==> src/rtl/rdyval2reqack_tph.sv <==
// rtl/rdyval2reqack_tph.sv - ready/valid to two-phase req/ack bridge
// One transfer per req toggle; an ack toggle back to req frees the bridge.
module rdyval2reqack_tph #(
   parameter int DWIDTH      = 1,
   parameter bit INCLUDE_CDC = 1'b0
) (
   input  logic              clk,
   input  logic              rst,
   input  logic              vld,
   output logic              rdy,
   input  logic [DWIDTH-1:0] i_dat,
   output logic              req,
   input  logic              ack,
   output logic [DWIDTH-1:0] o_dat,
   output logic              err
);

   typedef enum logic {ST_IDLE, ST_BUSY} state_t;

   state_t            r_state, w_state_nxt;
   logic              r_req, w_req_nxt;
   logic              r_rdy, w_rdy_nxt;
   logic              r_err, w_err_nxt;
   logic [DWIDTH-1:0] r_dat, w_dat_nxt;
   logic              w_ack_s;

   generate
      if (INCLUDE_CDC) begin : g_cdc
         logic [1:0] r_ack_sync;
         always_ff @(posedge clk or posedge rst) begin
            if (rst) r_ack_sync <= 2'b00;
            else     r_ack_sync <= {r_ack_sync[0], ack};
         end
         assign w_ack_s = r_ack_sync[1];
      end else begin : g_no_cdc
         assign w_ack_s = ack;
      end
   endgenerate

   always_ff @(posedge clk or posedge rst) begin
      if (rst) begin
         r_state <= ST_IDLE;
         r_req   <= 1'b0;
         r_rdy   <= 1'b0;
         r_err   <= 1'b0;
         r_dat   <= '0;
      end else begin
         r_state <= w_state_nxt;
         r_req   <= w_req_nxt;
         r_rdy   <= w_rdy_nxt;
         r_err   <= w_err_nxt;
         r_dat   <= w_dat_nxt;
      end
   end

   // An ack change while idle is a downstream violation: hold off until it matches req again.
   always_comb begin
      w_state_nxt = r_state;
      w_req_nxt   = r_req;
      w_rdy_nxt   = r_rdy;
      w_err_nxt   = r_err;
      w_dat_nxt   = r_dat;
      case (r_state)
         ST_IDLE: begin
            if (w_ack_s != r_req) begin
               w_err_nxt = 1'b1;
               w_rdy_nxt = 1'b0;
            end else if (r_rdy && vld) begin
               w_dat_nxt   = i_dat;
               w_req_nxt   = ~r_req;
               w_rdy_nxt   = 1'b0;
               w_state_nxt = ST_BUSY;
            end else begin
               w_rdy_nxt = 1'b1;
            end
         end
         ST_BUSY: begin
            if (w_ack_s == r_req) begin
               w_rdy_nxt   = 1'b1;
               w_state_nxt = ST_IDLE;
            end
         end
         default: w_state_nxt = ST_IDLE;
      endcase
   end

   assign rdy   = r_rdy;
   assign req   = r_req;
   assign o_dat = r_dat;
   assign err   = r_err;

endmodule

==> config.mk <==
export PLATFORM = ihp-sg13g2
export DESIGN_NAME = rdyval2reqack_tph
export DESIGN_NICKNAME = d
export VERILOG_FILES = /design/src/rtl/rdyval2reqack_tph.sv
export SDC_FILE = /design/constraint.sdc
export NUM_CORES = 1
export LEC_CHECK = 0
export BUFFER_PORTS_ARGS = -buffer_cell sg13g2_buf_4
export CORE_AREA = 22 22 85 88
export CTS_BUF_LIST = sg13g2_buf_4
export DETAILED_ROUTE_END_ITERATION = 10
export DIE_AREA = 0 0 107 110
export GPL_ROUTABILITY_DRIVEN = 0
export GPL_TIMING_DRIVEN = 1
export PLACE_DENSITY = 0.3
export SYNTH_ARGS = -nofsm -noshare
export SYNTH_HDL_FRONTEND = slang
export SYNTH_SLANG_ARGS = --single-unit
==> constraint.sdc <==
create_clock -name clk -period 1.3 [get_ports clk]
set_clock_uncertainty 0.15 [all_clocks]
set_input_delay 0.195 -clock clk [delete_from_list [all_inputs] [get_ports clk]]
set_output_delay 0.195 -clock clk [all_outputs]
set_load 0.01 [all_outputs]
==> impl_summary.txt, run 1 <==
----------------------------------------------------
[Final layout]
  Count of filler cells inserted in the layout ... 309
  Final standard cell utilization of the core ... 13.4%
  Area overhead of the layout relative to synthesis ... 44.0%
  Final net count ... 35
  Diodes inserted ... 0
  Cell Count, Final, Fillers Out ... 29
  Share of cells above drive strength 1 ... 41.4%
  Area of all placed cells without fillers ... 541 um2

[Clock tree]
  Post-CTS Resized ... 0
  Quantity of hold-fixing buffers added after cts ... 0
  CTS clk-pin slew, worst paths ... 30 ps
  Maximum buffer depth of the clock tree ... 2
  CTS root buffer ... buf_4
  Post-CTS Setup Inserts ... 0
  Clock Sinks ... 5
  Number of clock buffers inserted by TritonCTS ... 3
  Clock H-tree levels ... 1
  Clock tree from TritonCTS ... done
  Insertion delay to the later sink of the worst-skew pair ... 150 ps

[STA]
  Pins over their fanout limit ... 0
  Worst rel slew slack ... 92.7%
  Setup TNS after final layout ... 0 ps
  Final number of setup-violating endpoints ... 0
  Unrepaired setup endpoints after global routing ... no
  Count of endpoints failing hold in the final timing report ... 0
  Slew Limit Fails ... 0
  Transition at the pin with the smallest max-transition slack ... 182 ps
  Period utilization ... 70.1%
  Min Tclk post-route ... 911 ps
  Worst setup margin ... 389 ps
  Worst hold slack ... 51.5 ps
  Highest Clock Rate ... 1.10 GHz

[Detailed routing]
  Total number of vias ... 152
  Metal4 routed WL ... 0 um
  Routed wirelength normalized by instance count ... 24.8 um
  Remaining antenna violation count after routing ... 0
  Avg Vias per Cell ... 5.24
  WL Metal2 ... 471 um
  Number of detailed-route iterations in the first pass ... 2
  Number of remaining DRC errors ... 0
  Detail Route Metal3 WL ... 248 um
  First-iteration detailed-routing DRC count ... 3
  Wire length reported by the detailed router ... 720 um

[Logic synthesis]
  Area contributors post-synth ... dfrbpq_1, a21o_1, mux2_1
  Post-Syn Area ... 376 um2
  Portion of netlist area occupied by mux cells ... 4.83%
  Share of the synthesized area in the top cell type ... 65.2%
  Share of synthesized cell area in and, or, nand and nor gates ... 8.21%
  Post-Synthesis Net Count ... 22
  Biggest area consumer among synthesized cells ... dfrbpq_1
  Sequential cell area fraction in the yosys report ... 65.2%
  Share of the synthesized area in compound gates (AO/OA/AOI/OAI) ... 15.0%
  Synth unique cells ... 10
  Ys Warns ... 1
  Mean Syn Cell Area ... 22.1 um2
  Number of synthesized register bits ... 5
  Gate Count Post-Synth ... 17
  Combinational family with the most area after synthesis ... compound AO/OA/AOI/OAI gates
  Xor and xnor area share after synthesis ... 3.86%

[Worst setup path]
  Highest cell delay on the worst timing path ... 210 ps
  Category of the worst setup path launch point ... register
  Cells along the critical path ... nand3b_1, nor2_2, mux2_1
  Reg2Reg Depth ... 3
  Worst path required time ... 1190 ps
  Critical-path maximum fanout ... 4
  Worst setup EP type ... register
  WP buf/inv ... 0
  Endpoint of the most critical register-to-register path ... o_dat
  Reg-to-reg critical path startpoint ... rdy
  Critical-path top delay cell ... dfrbpq_1
  Type of the setup path with the least slack ... reg -> reg
  R2r setup slk ... 390 ps
  Largest delay contributor family on the critical path ... simple AND/OR/NAND/NOR gates
  CP Data Arrival Time ... 800 ps

[Global route]
  GRT Util Overall ... 1.07%
  Vias in the first global route ... 177
  Number of antenna violations at the first check in global routing ... 0
  Pin count of the biggest net entering global routing ... 6
  First-pass GRT wire length ... 1200 um
  Remaining global-route overflow ... 0

[Power and ir drop]
  Leakage power ... 220 nW
  Worst-case vdd ir drop ... 1180 uV
  Power consumption ... 0.568 mW
  Total power density per cell area ... 1050 mW/mm2

[Floorplan]
  Standard cell core area ... 0.00404 mm2
  Taps Inserted ... 0
  Row count ... 17
  Die width ... 107 um
  Floorplan die area ... 0.0118 mm2
  Initial cell density of the core ... 9.30%
  DIE HEIGHT ... 110 um
  I/O pins ... 9

[Hold path]
  Cell depth of the worst hold path ... 2
  Worst hold path class ... in -> reg
  Startpoint of the most critical hold path ... ack
  Hold-critical path endpoint ... req

[Placement]
  Pre-CTS setup slack ... 352 ps
  Placed instance count ... 25
  Buffers added on ports ... 8
  Sum of net half-perimeters after detailed placement ... 636 um
  Cell area after placement ... 492 um2

[Flow run]
  Number of max-capacitance violations reported ... 0

[Outcome]
  Status ... finished clean

----------------------------------------------------
## layer usage
| layer | GRT usage, % | share of wire [%] | vias up |
|---|---|---|---|
| Metal5 | 0 | 0 | - |
| Metal1 | - | - | 86 |
| Metal2 | 2.98 | 65 | 66 |
| Metal4 | 0 | 0 | 0 |
| Metal3 | 1.46 | 34 | 0 |
## state kept, by name, indices dropped and copies added (netlist names)
register and count:
err 1, o_dat 1, r_state 1, rdy 1, req 1
## placed cells by master (no fill, tap or decap)
| cell | count |
|---|---|
| a21o_1 | 3 |
| a21oi_1 | 1 |
| buf_4 | 11 |
| dfrbpq_1 | 5 |
| inv_1 | 3 |
| mux2_1 | 1 |
| nand2_1 | 1 |
| nand3b_1 | 1 |
| nor2_2 | 1 |
| o21ai_1 | 1 |
| xor2_1 | 1 |
## Yosys cell counts, drive strengths merged
cell    number
xor2         1
a21oi        1
nand3b       1
mux2         1
nand2        1
a21o         3
nor2         1
inv          2
o21ai        1
dfrbpq       5
## power by group
part	switching, mW	internal [mW]
Sequential	0.0272	0.279
Combinational	0.0537	0.0828
Clock	0.0380	0.0861
Total	0.119	0.448
## kinds of logic (layout without fill, tap and decap cells)
| group | after synthesis | count (layout) |
|---|---|---|
| compound gates | 5 | 5 |
| xor+xnor | 1 | 1 |
| buf+inv | 2 | 14 |
| flops | 5 | 5 |
| mux | 1 | 1 |
| simple gates | 3 | 3 |
## layout make-up
| cell class | instances | area (um2) | area share (%) |
|---|---|---|---|
| Sequential cell | 5 | 245 | 45.3 |
| Multi-Input combinational cell | 10 | 120 | 22.1 |
| Timing Repair Buffer | 8 | 116 | 21.5 |
| Clock buffer | 3 | 43.5 | 8.05 |
| Inverter | 2 | 10.9 | 2.01 |
| Clock inverter | 1 | 5.44 | 1.01 |
## how the worst max path moves through the flow
stage               cells past startpoint  start     to  slack, ps
floorplan                               3    rdy  o_dat        440
global placement                        4    ack  o_dat        350
detailed placement                      4    ack  o_dat        350
CTS                                     3    req  o_dat        390
global route                            3    rdy  o_dat        310
finish                                  3    rdy  o_dat        390
Power figures use the tool's default switching activity.
==> run 2, diff against run 1 <==
==> constraint.sdc (replaced) <==
create_clock -name clk -period 0.9 [get_ports clk]
set_clock_uncertainty 0.15 [all_clocks]
set_input_delay 0.135 -clock clk [delete_from_list [all_inputs] [get_ports clk]]
set_output_delay 0.135 -clock clk [all_outputs]
set_load 0.01 [all_outputs]
==> run 2 against run 1 <==
Against the previous run:
- clock power increased by 47%
- first-iteration DRC count increased to 3.3 times the previous value
- via count unchanged
- routed wire length increased by 14%
- sequential share of layout area decreased by 4.1 points
- sequential power increased by 39%
- utilization increased by 1.3 points
- largest power group unchanged
- highest routed layer unchanged
==> impl_summary.txt, run 2 (same netlist as run 1, synthesis figures left out) <==
----------------------------------------------------
[Final layout]
  Count of filler cells inserted in the layout ... 311 (+0.65%)
  Diodes inserted ... 0 (unchanged)
  Commonest cells after routing, fill and taps aside ... buf_4, dfrbpq_1, buf_1
  Most frequent standard cell in the layout excluding fill and tap cells ... buf_4
  Area taken by flip-flops and latches ... 245 um2 (unchanged)
  Final standard cell utilization of the core ... 14.7% (+1.3 points)
  Final net count ... 41 (+17%)
  Area overhead of the layout relative to synthesis ... 58.5%
  Area of combinational cells with multiple inputs ... 120 um2 (unchanged)
  Share of cells above drive strength 1 ... 37.1% (-4.2 points)

[STA]
  Transition at the pin with the smallest max-transition slack ... 138 ps (-44.4 ps)
  Worst rel slew slack ... 94.5% (+1.8 points)
  Unrepaired setup endpoints after global routing ... no
  Highest Clock Rate ... 1.19 GHz (+8.4%)
  Setup TNS after final layout ... 0 ps (unchanged)
  Min Tclk post-route ... 840 ps (-70.9 ps)
  Slew Limit Fails ... 0 (unchanged)
  Count of endpoints failing hold in the final timing report ... 0 (unchanged)
  Pins over their fanout limit ... 0 (unchanged)
  Period utilization ... 93.3% (+23 points)
  Final number of setup-violating endpoints ... 0 (unchanged)

[Worst setup path]
  Worst setup EP type ... register
  Cells along the critical path ... xor2_1, buf_2, a21o_1
  Critical-path maximum fanout ... 3 (-1)
  Worst path required time ... 790 ps (-400 ps)
  CP Data Arrival Time ... 730 ps (-70 ps)
  Critical-path top delay cell ... dfrbpq_1
  Highest cell delay on the worst timing path ... 190 ps (-20 ps)
  Category of the worst setup path launch point ... register
  Type of the setup path with the least slack ... reg -> reg

[Detailed routing]
  First-iteration detailed-routing DRC count ... 10 (+7)
  Number of detailed-route iterations in the first pass ... 2 (unchanged)
  WL Metal2 ... 563 um (+20%)
  Wire length reported by the detailed router ... 819 um (+14%)
  Routed wirelength normalized by instance count ... 23.4 um (-5.8%)
  Total number of vias ... 152 (unchanged)
  Avg Vias per Cell ... 4.34 (-17%)
  Remaining antenna violation count after routing ... 0 (unchanged)
  Number of remaining DRC errors ... 0 (unchanged)
  Detail Route Metal3 WL ... 256 um (+3.2%)
  Metal4 routed WL ... 0 um (unchanged)

[Placement]
  Buffers added on ports ... 8 (unchanged)
  Sum of net half-perimeters after detailed placement ... 721 um (+13%)

[Clock tree]
  CTS clk-pin slew, worst paths ... 30 ps (about the same)
  Clock Sinks ... 5 (unchanged)
  Clock H-tree levels ... 1 (unchanged)
  Clock tree from TritonCTS ... done
  Insertion delay to the later sink of the worst-skew pair ... 160 ps (about the same)
  Post-CTS Setup Inserts ... 0 (unchanged)
  CTS root buffer ... buf_4
  Number of clock buffers inserted by TritonCTS ... 3 (unchanged)
  Maximum buffer depth of the clock tree ... 2 (unchanged)

[Global route]
  First-pass GRT wire length ... 1260 um (+4.8%)
  Remaining global-route overflow ... 0 (unchanged)
  Number of antenna violations at the first check in global routing ... 0 (unchanged)
  Pin count of the biggest net entering global routing ... 6 (unchanged)
  GRT Util Overall ... 1.11% (+0.045 points)
  Vias in the first global route ... 173 (-2.3%)

[Floorplan]
  Die width ... 107 um (unchanged)
  Row count ... 17 (unchanged)
  Taps Inserted ... 0 (unchanged)
  Floorplan die area ... 0.0118 mm2 (unchanged)
  Standard cell core area ... 0.00404 mm2 (unchanged)
  DIE HEIGHT ... 110 um (unchanged)
  Initial cell density of the core ... 9.30% (unchanged)
  I/O pins ... 9 (unchanged)

[Power and ir drop]
  Worst-case vdd ir drop ... 1870 uV (+59%)
  Leakage power ... 216 nW (-1.5%)
  Total power density per cell area ... 1450 mW/mm2 (+39%)

[Outcome]
  Status ... finished clean

[Hold path]
  Worst hold path class ... in -> reg

[Flow run]
  Number of max-capacitance violations reported ... 0 (unchanged)

----------------------------------------------------
## run 2: cell types whose count changed in the layout (fill, tap and decap cells not counted), sizes merged
cell and change:
dlygate4sd3 +1, buf +5
## run 2: worst paths after layout
check / endpoint / slack, ps / depth (start not counted) / startpoint
worst max-delay path: r_state / 60 / 3 / req
worst min-delay path: o_dat / 20 / 2 / i_dat
worst max register to register: r_state / 60 / 3 / req
worst min register to register: err / 140 / 1 / err
max in group asynchronous: err / 450 / 2 / rst
min in group asynchronous: req / 130 / 2 / rst
## run 2: power by group
| part | switching (mW) | total [mW] | internal (mW) |
|---|---|---|---|
| registers | 0.0246 | 0.428 | 0.403 |
| logic | 0.104 | 0.255 | 0.151 |
| clock network | 0.0575 | 0.182 | 0.124 |
| total | 0.186 | 0.865 | 0.679 |
## run 2: cell type report
cell class | count | area share (%)
Clock buffer | 3 | 7.32
Timing Repair Buffer | 14 | 28.7
Clock inverter | 1 | 0.915
Multi-Input combinational cell | 10 | 20.1
Sequential cell | 5 | 41.2
Inverter | 2 | 1.83
## run 2: critical path, delay by kind of cell, from the launching register on
family | cells | cell delay, ps
compound gates | 1 | 100
flops | 1 | 190
xor+xnor | 1 | 160
buf+inv | 1 | 120
## run 2: timing repair
| item | in CTS | in global routing |
|---|---|---|
| hold buffers | 1 | 0 |
| endpoints found under the setup margin | 0 | 1 |
| hold endpoints to repair | 1 | 0 |
| gates resized for setup | 0 | 1 |
## run 2: through the flow
| stage | instances | total power, mW | hold WS [ps] | instance area (um2) | worst slack (ps) |
|---|---|---|---|---|---|
| detailed placement | 30 | 0.689 | 131 | 528 | 45.1 |
| finish | 35 | 0.865 | 20.4 | 595 | 60.1 |
| global placement | 30 | 0.684 | 130 | 528 | 59.2 |
| CTS | 35 | 0.877 | 19.0 | 593 | 32.3 |
| global route | 35 | 0.913 | 18.3 | 595 | 7.56 |
| floorplan | 17 | 0.536 | 66.7 | 376 | 39.0 |
## run 2: routing by layer
metal,part of all wire (%),global-route usage (%),vias to the layer above
Metal5,0,0,-
Metal4,0,0,0
Metal3,31,1.18,0
Metal2,69,3.55,55
Metal1,-,-,97
==> run 3, diff against run 2 <==
--- a/config.mk
+++ b/config.mk
@@ -10,7 +10,7 @@
 export CTS_BUF_LIST = sg13g2_buf_4
 export DETAILED_ROUTE_END_ITERATION = 10
 export DIE_AREA = 0 0 107 110
-export GPL_ROUTABILITY_DRIVEN = 0
+export GPL_ROUTABILITY_DRIVEN = 1
 export GPL_TIMING_DRIVEN = 1
 export PLACE_DENSITY = 0.3
 export SYNTH_ARGS = -nofsm -noshare
==> constraint.sdc (replaced) <==
create_clock -name clk -period 0.95 [get_ports clk]
set_clock_uncertainty 0.15 [all_clocks]
set_input_delay 0.1425 -clock clk [delete_from_list [all_inputs] [get_ports clk]]
set_output_delay 0.1425 -clock clk [all_outputs]
set_load 0.01 [all_outputs]
==> run 3 against run 2 <==
Against the previous run:
- combinational power fell by 18%
- worst setup slack improved by 25 ps
- via count rose by 5.9%
- global-route usage fell by 0.063 points
- design area fell by 2.7%
- flip-flop and latch count did not move
- sequential power fell by 2%
- first-iteration DRC count rose by 10%
- utilization fell by 0.40 points
- register-to-register slack improved by 30 ps
- critical path depth did not move
==> impl_summary.txt, run 3 (same netlist as run 1, synthesis figures left out) <==
----------------------------------------------------
[Clock tree]
  Number of clock buffers inserted by TritonCTS ... 3 (unchanged)
  Clock H-tree levels ... 1 (unchanged)
  Clock Sinks ... 5 (unchanged)
  Insertion delay to the later sink of the worst-skew pair ... 160 ps (about the same)
  Post-CTS Resized ... 0 (unchanged)
  Maximum buffer depth of the clock tree ... 2 (unchanged)
  CTS clk-pin slew, worst paths ... 30 ps (about the same)
  Clock tree from TritonCTS ... done
  CTS root buffer ... buf_4

[Global route]
  First-pass GRT wire length ... 1180 um (-6.3%)
  GRT Util Overall ... 1.05% (-0.063 points)
  Vias in the first global route ... 188 (+8.7%)
  Pin count of the biggest net entering global routing ... 6 (unchanged)
  Most Crowded Layer GR ... Metal2
  Number of antenna violations at the first check in global routing ... 0 (unchanged)
  Metal2 routing resource usage after global routing ... 2.98% (-0.57 points)
  Global-route track usage on Metal4 ... 0% (unchanged)
  Remaining global-route overflow ... 0 (unchanged)
  Metal3 GRT Util ... 1.40% (+0.22 points)

[STA]
  Worst hold slack ... 26.8 ps (+6.42 ps)
  Worst setup margin ... 85.4 ps (+25.3 ps)
  Final number of setup-violating endpoints ... 0 (unchanged)
  Unrepaired setup endpoints after global routing ... no
  Pins over their fanout limit ... 0 (unchanged)
  Period utilization ... 91.0% (-2.3 points)
  Transition at the pin with the smallest max-transition slack ... 152 ps (+13.7 ps)
  Min Tclk post-route ... 865 ps (+24.7 ps)
  Slew Limit Fails ... 0 (unchanged)
  Setup TNS after final layout ... 0 ps (unchanged)
  Count of endpoints failing hold in the final timing report ... 0 (unchanged)
  Highest Clock Rate ... 1.16 GHz (-2.9%)
  Worst rel slew slack ... 94.0% (-0.54 points)

[Placement]
  Pre-CTS setup slack ... 56.8 ps (+11.8 ps)
  Sum of net half-perimeters after detailed placement ... 640 um (-11%)
  Buffers added on ports ... 8 (unchanged)
  Cell area after placement ... 499 um2 (-5.5%)
  Placed instance count ... 26 (-13%)
  Global placer's final weighted congestion ... 0.453

[Detailed routing]
  Number of remaining DRC errors ... 0 (unchanged)
  Total number of vias ... 161 (+5.9%)
  Remaining antenna violation count after routing ... 0 (unchanged)
  Number of detailed-route iterations in the first pass ... 2 (unchanged)
  Avg Vias per Cell ... 4.88 (+12%)
  Wire length reported by the detailed router ... 748 um (-8.7%)
  Routed wirelength normalized by instance count ... 22.7 um (-3.1%)
  First-iteration detailed-routing DRC count ... 11 (+1)

[Final layout]
  Area of all placed cells without fillers ... 579 um2 (-2.7%)
  Count of filler cells inserted in the layout ... 307 (-1.3%)
  Commonest cells after routing, fill and taps aside ... buf_4, dfrbpq_1, a21o_1, inv_1, buf_1
  Cell Count, Final, Fillers Out ... 33 (-5.7%)
  Share of cells above drive strength 1 ... 36.4% (-0.78 points)
  Diodes inserted ... 0 (unchanged)
  Most frequent standard cell in the layout excluding fill and tap cells ... buf_4
  Final net count ... 39 (-4.9%)
  Final standard cell utilization of the core ... 14.3% (-0.40 points)
  Area overhead of the layout relative to synthesis ... 54.1%

[Hold path]
  Worst hold path class ... in -> reg

[Power and ir drop]
  Leakage power ... 218 nW (+0.59%)
  Total power density per cell area ... 1390 mW/mm2 (-4.7%)
  Power consumption ... 0.802 mW (-7.3%)
  Worst-case vdd ir drop ... 7930 uV (+320%)

[Floorplan]
  Initial cell density of the core ... 9.30% (unchanged)
  Floorplan die area ... 0.0118 mm2 (unchanged)
  Row count ... 17 (unchanged)
  DIE HEIGHT ... 110 um (unchanged)
  Taps Inserted ... 0 (unchanged)
  I/O pins ... 9 (unchanged)
  Standard cell core area ... 0.00404 mm2 (unchanged)
  Die width ... 107 um (unchanged)

[Worst setup path]
  Worst path required time ... 840 ps (+50 ps)
  Worst setup EP type ... register
  Category of the worst setup path launch point ... register
  Type of the setup path with the least slack ... reg -> reg
  CP Data Arrival Time ... 760 ps (+30 ps)
  Critical-path maximum fanout ... 4 (+1)

[Flow run]
  Number of max-capacitance violations reported ... 0 (unchanged)

[Outcome]
  Status ... finished clean

----------------------------------------------------
[run 3: cell count changes in the layout (fill, tap and decap cells not counted)]
cell | previous run | this run
buf_2 | 1 | 0
buf_1 | 4 | 3
[run 3: what timing repair did]
action / CTS / global route
endpoints found under the hold margin: 1 / 0
setup buffers: 0 / 2
setup endpoints to repair: 0 / 1
hold buffers: 1 / 0
[run 3: power by group]
part	total, mW	switching (mW)	internal (mW)
Combinational	0.208	0.0779	0.130
Clock	0.176	0.0581	0.118
Sequential	0.418	0.0356	0.382
Total	0.802	0.172	0.630
[run 3: layer usage]
metal   routed length (um)  up-vias  part of all wire, %
Metal5                   0        -                    0
Metal4                   0        0                    0
Metal3                 290        0                   39
Metal2                 458       66                   61
Metal1                   -       95                    -
[run 3: worst paths after layout]
path | from | to | slack (ps) | cells after the start
worst max-delay path | req | o_dat | 90 | 3
worst min-delay path | i_dat | o_dat | 30 | 2
worst max register to register | req | o_dat | 90 | 3
worst min register to register | err | err | 130 | 1
max in group asynchronous | rst | err | 490 | 2
min in group asynchronous | rst | r_state | 140 | 2
[run 3: area by class of cell]
type | instances | area [um2] | share of cell area (%)
Timing Repair Buffer | 12 | 154 | 26.6
Clock buffer | 3 | 43.5 | 7.52
Multi-Input combinational cell | 10 | 120 | 20.7
Sequential cell | 5 | 245 | 42.3
Clock inverter | 1 | 5.44 | 0.940
Inverter | 2 | 10.9 | 1.88
[run 3: critical path, stage by stage, from the launching register on]
cell	delay [ps]
dfrbpq_1	200
xor2_1	180
nor2_2	80
mux2_1	130
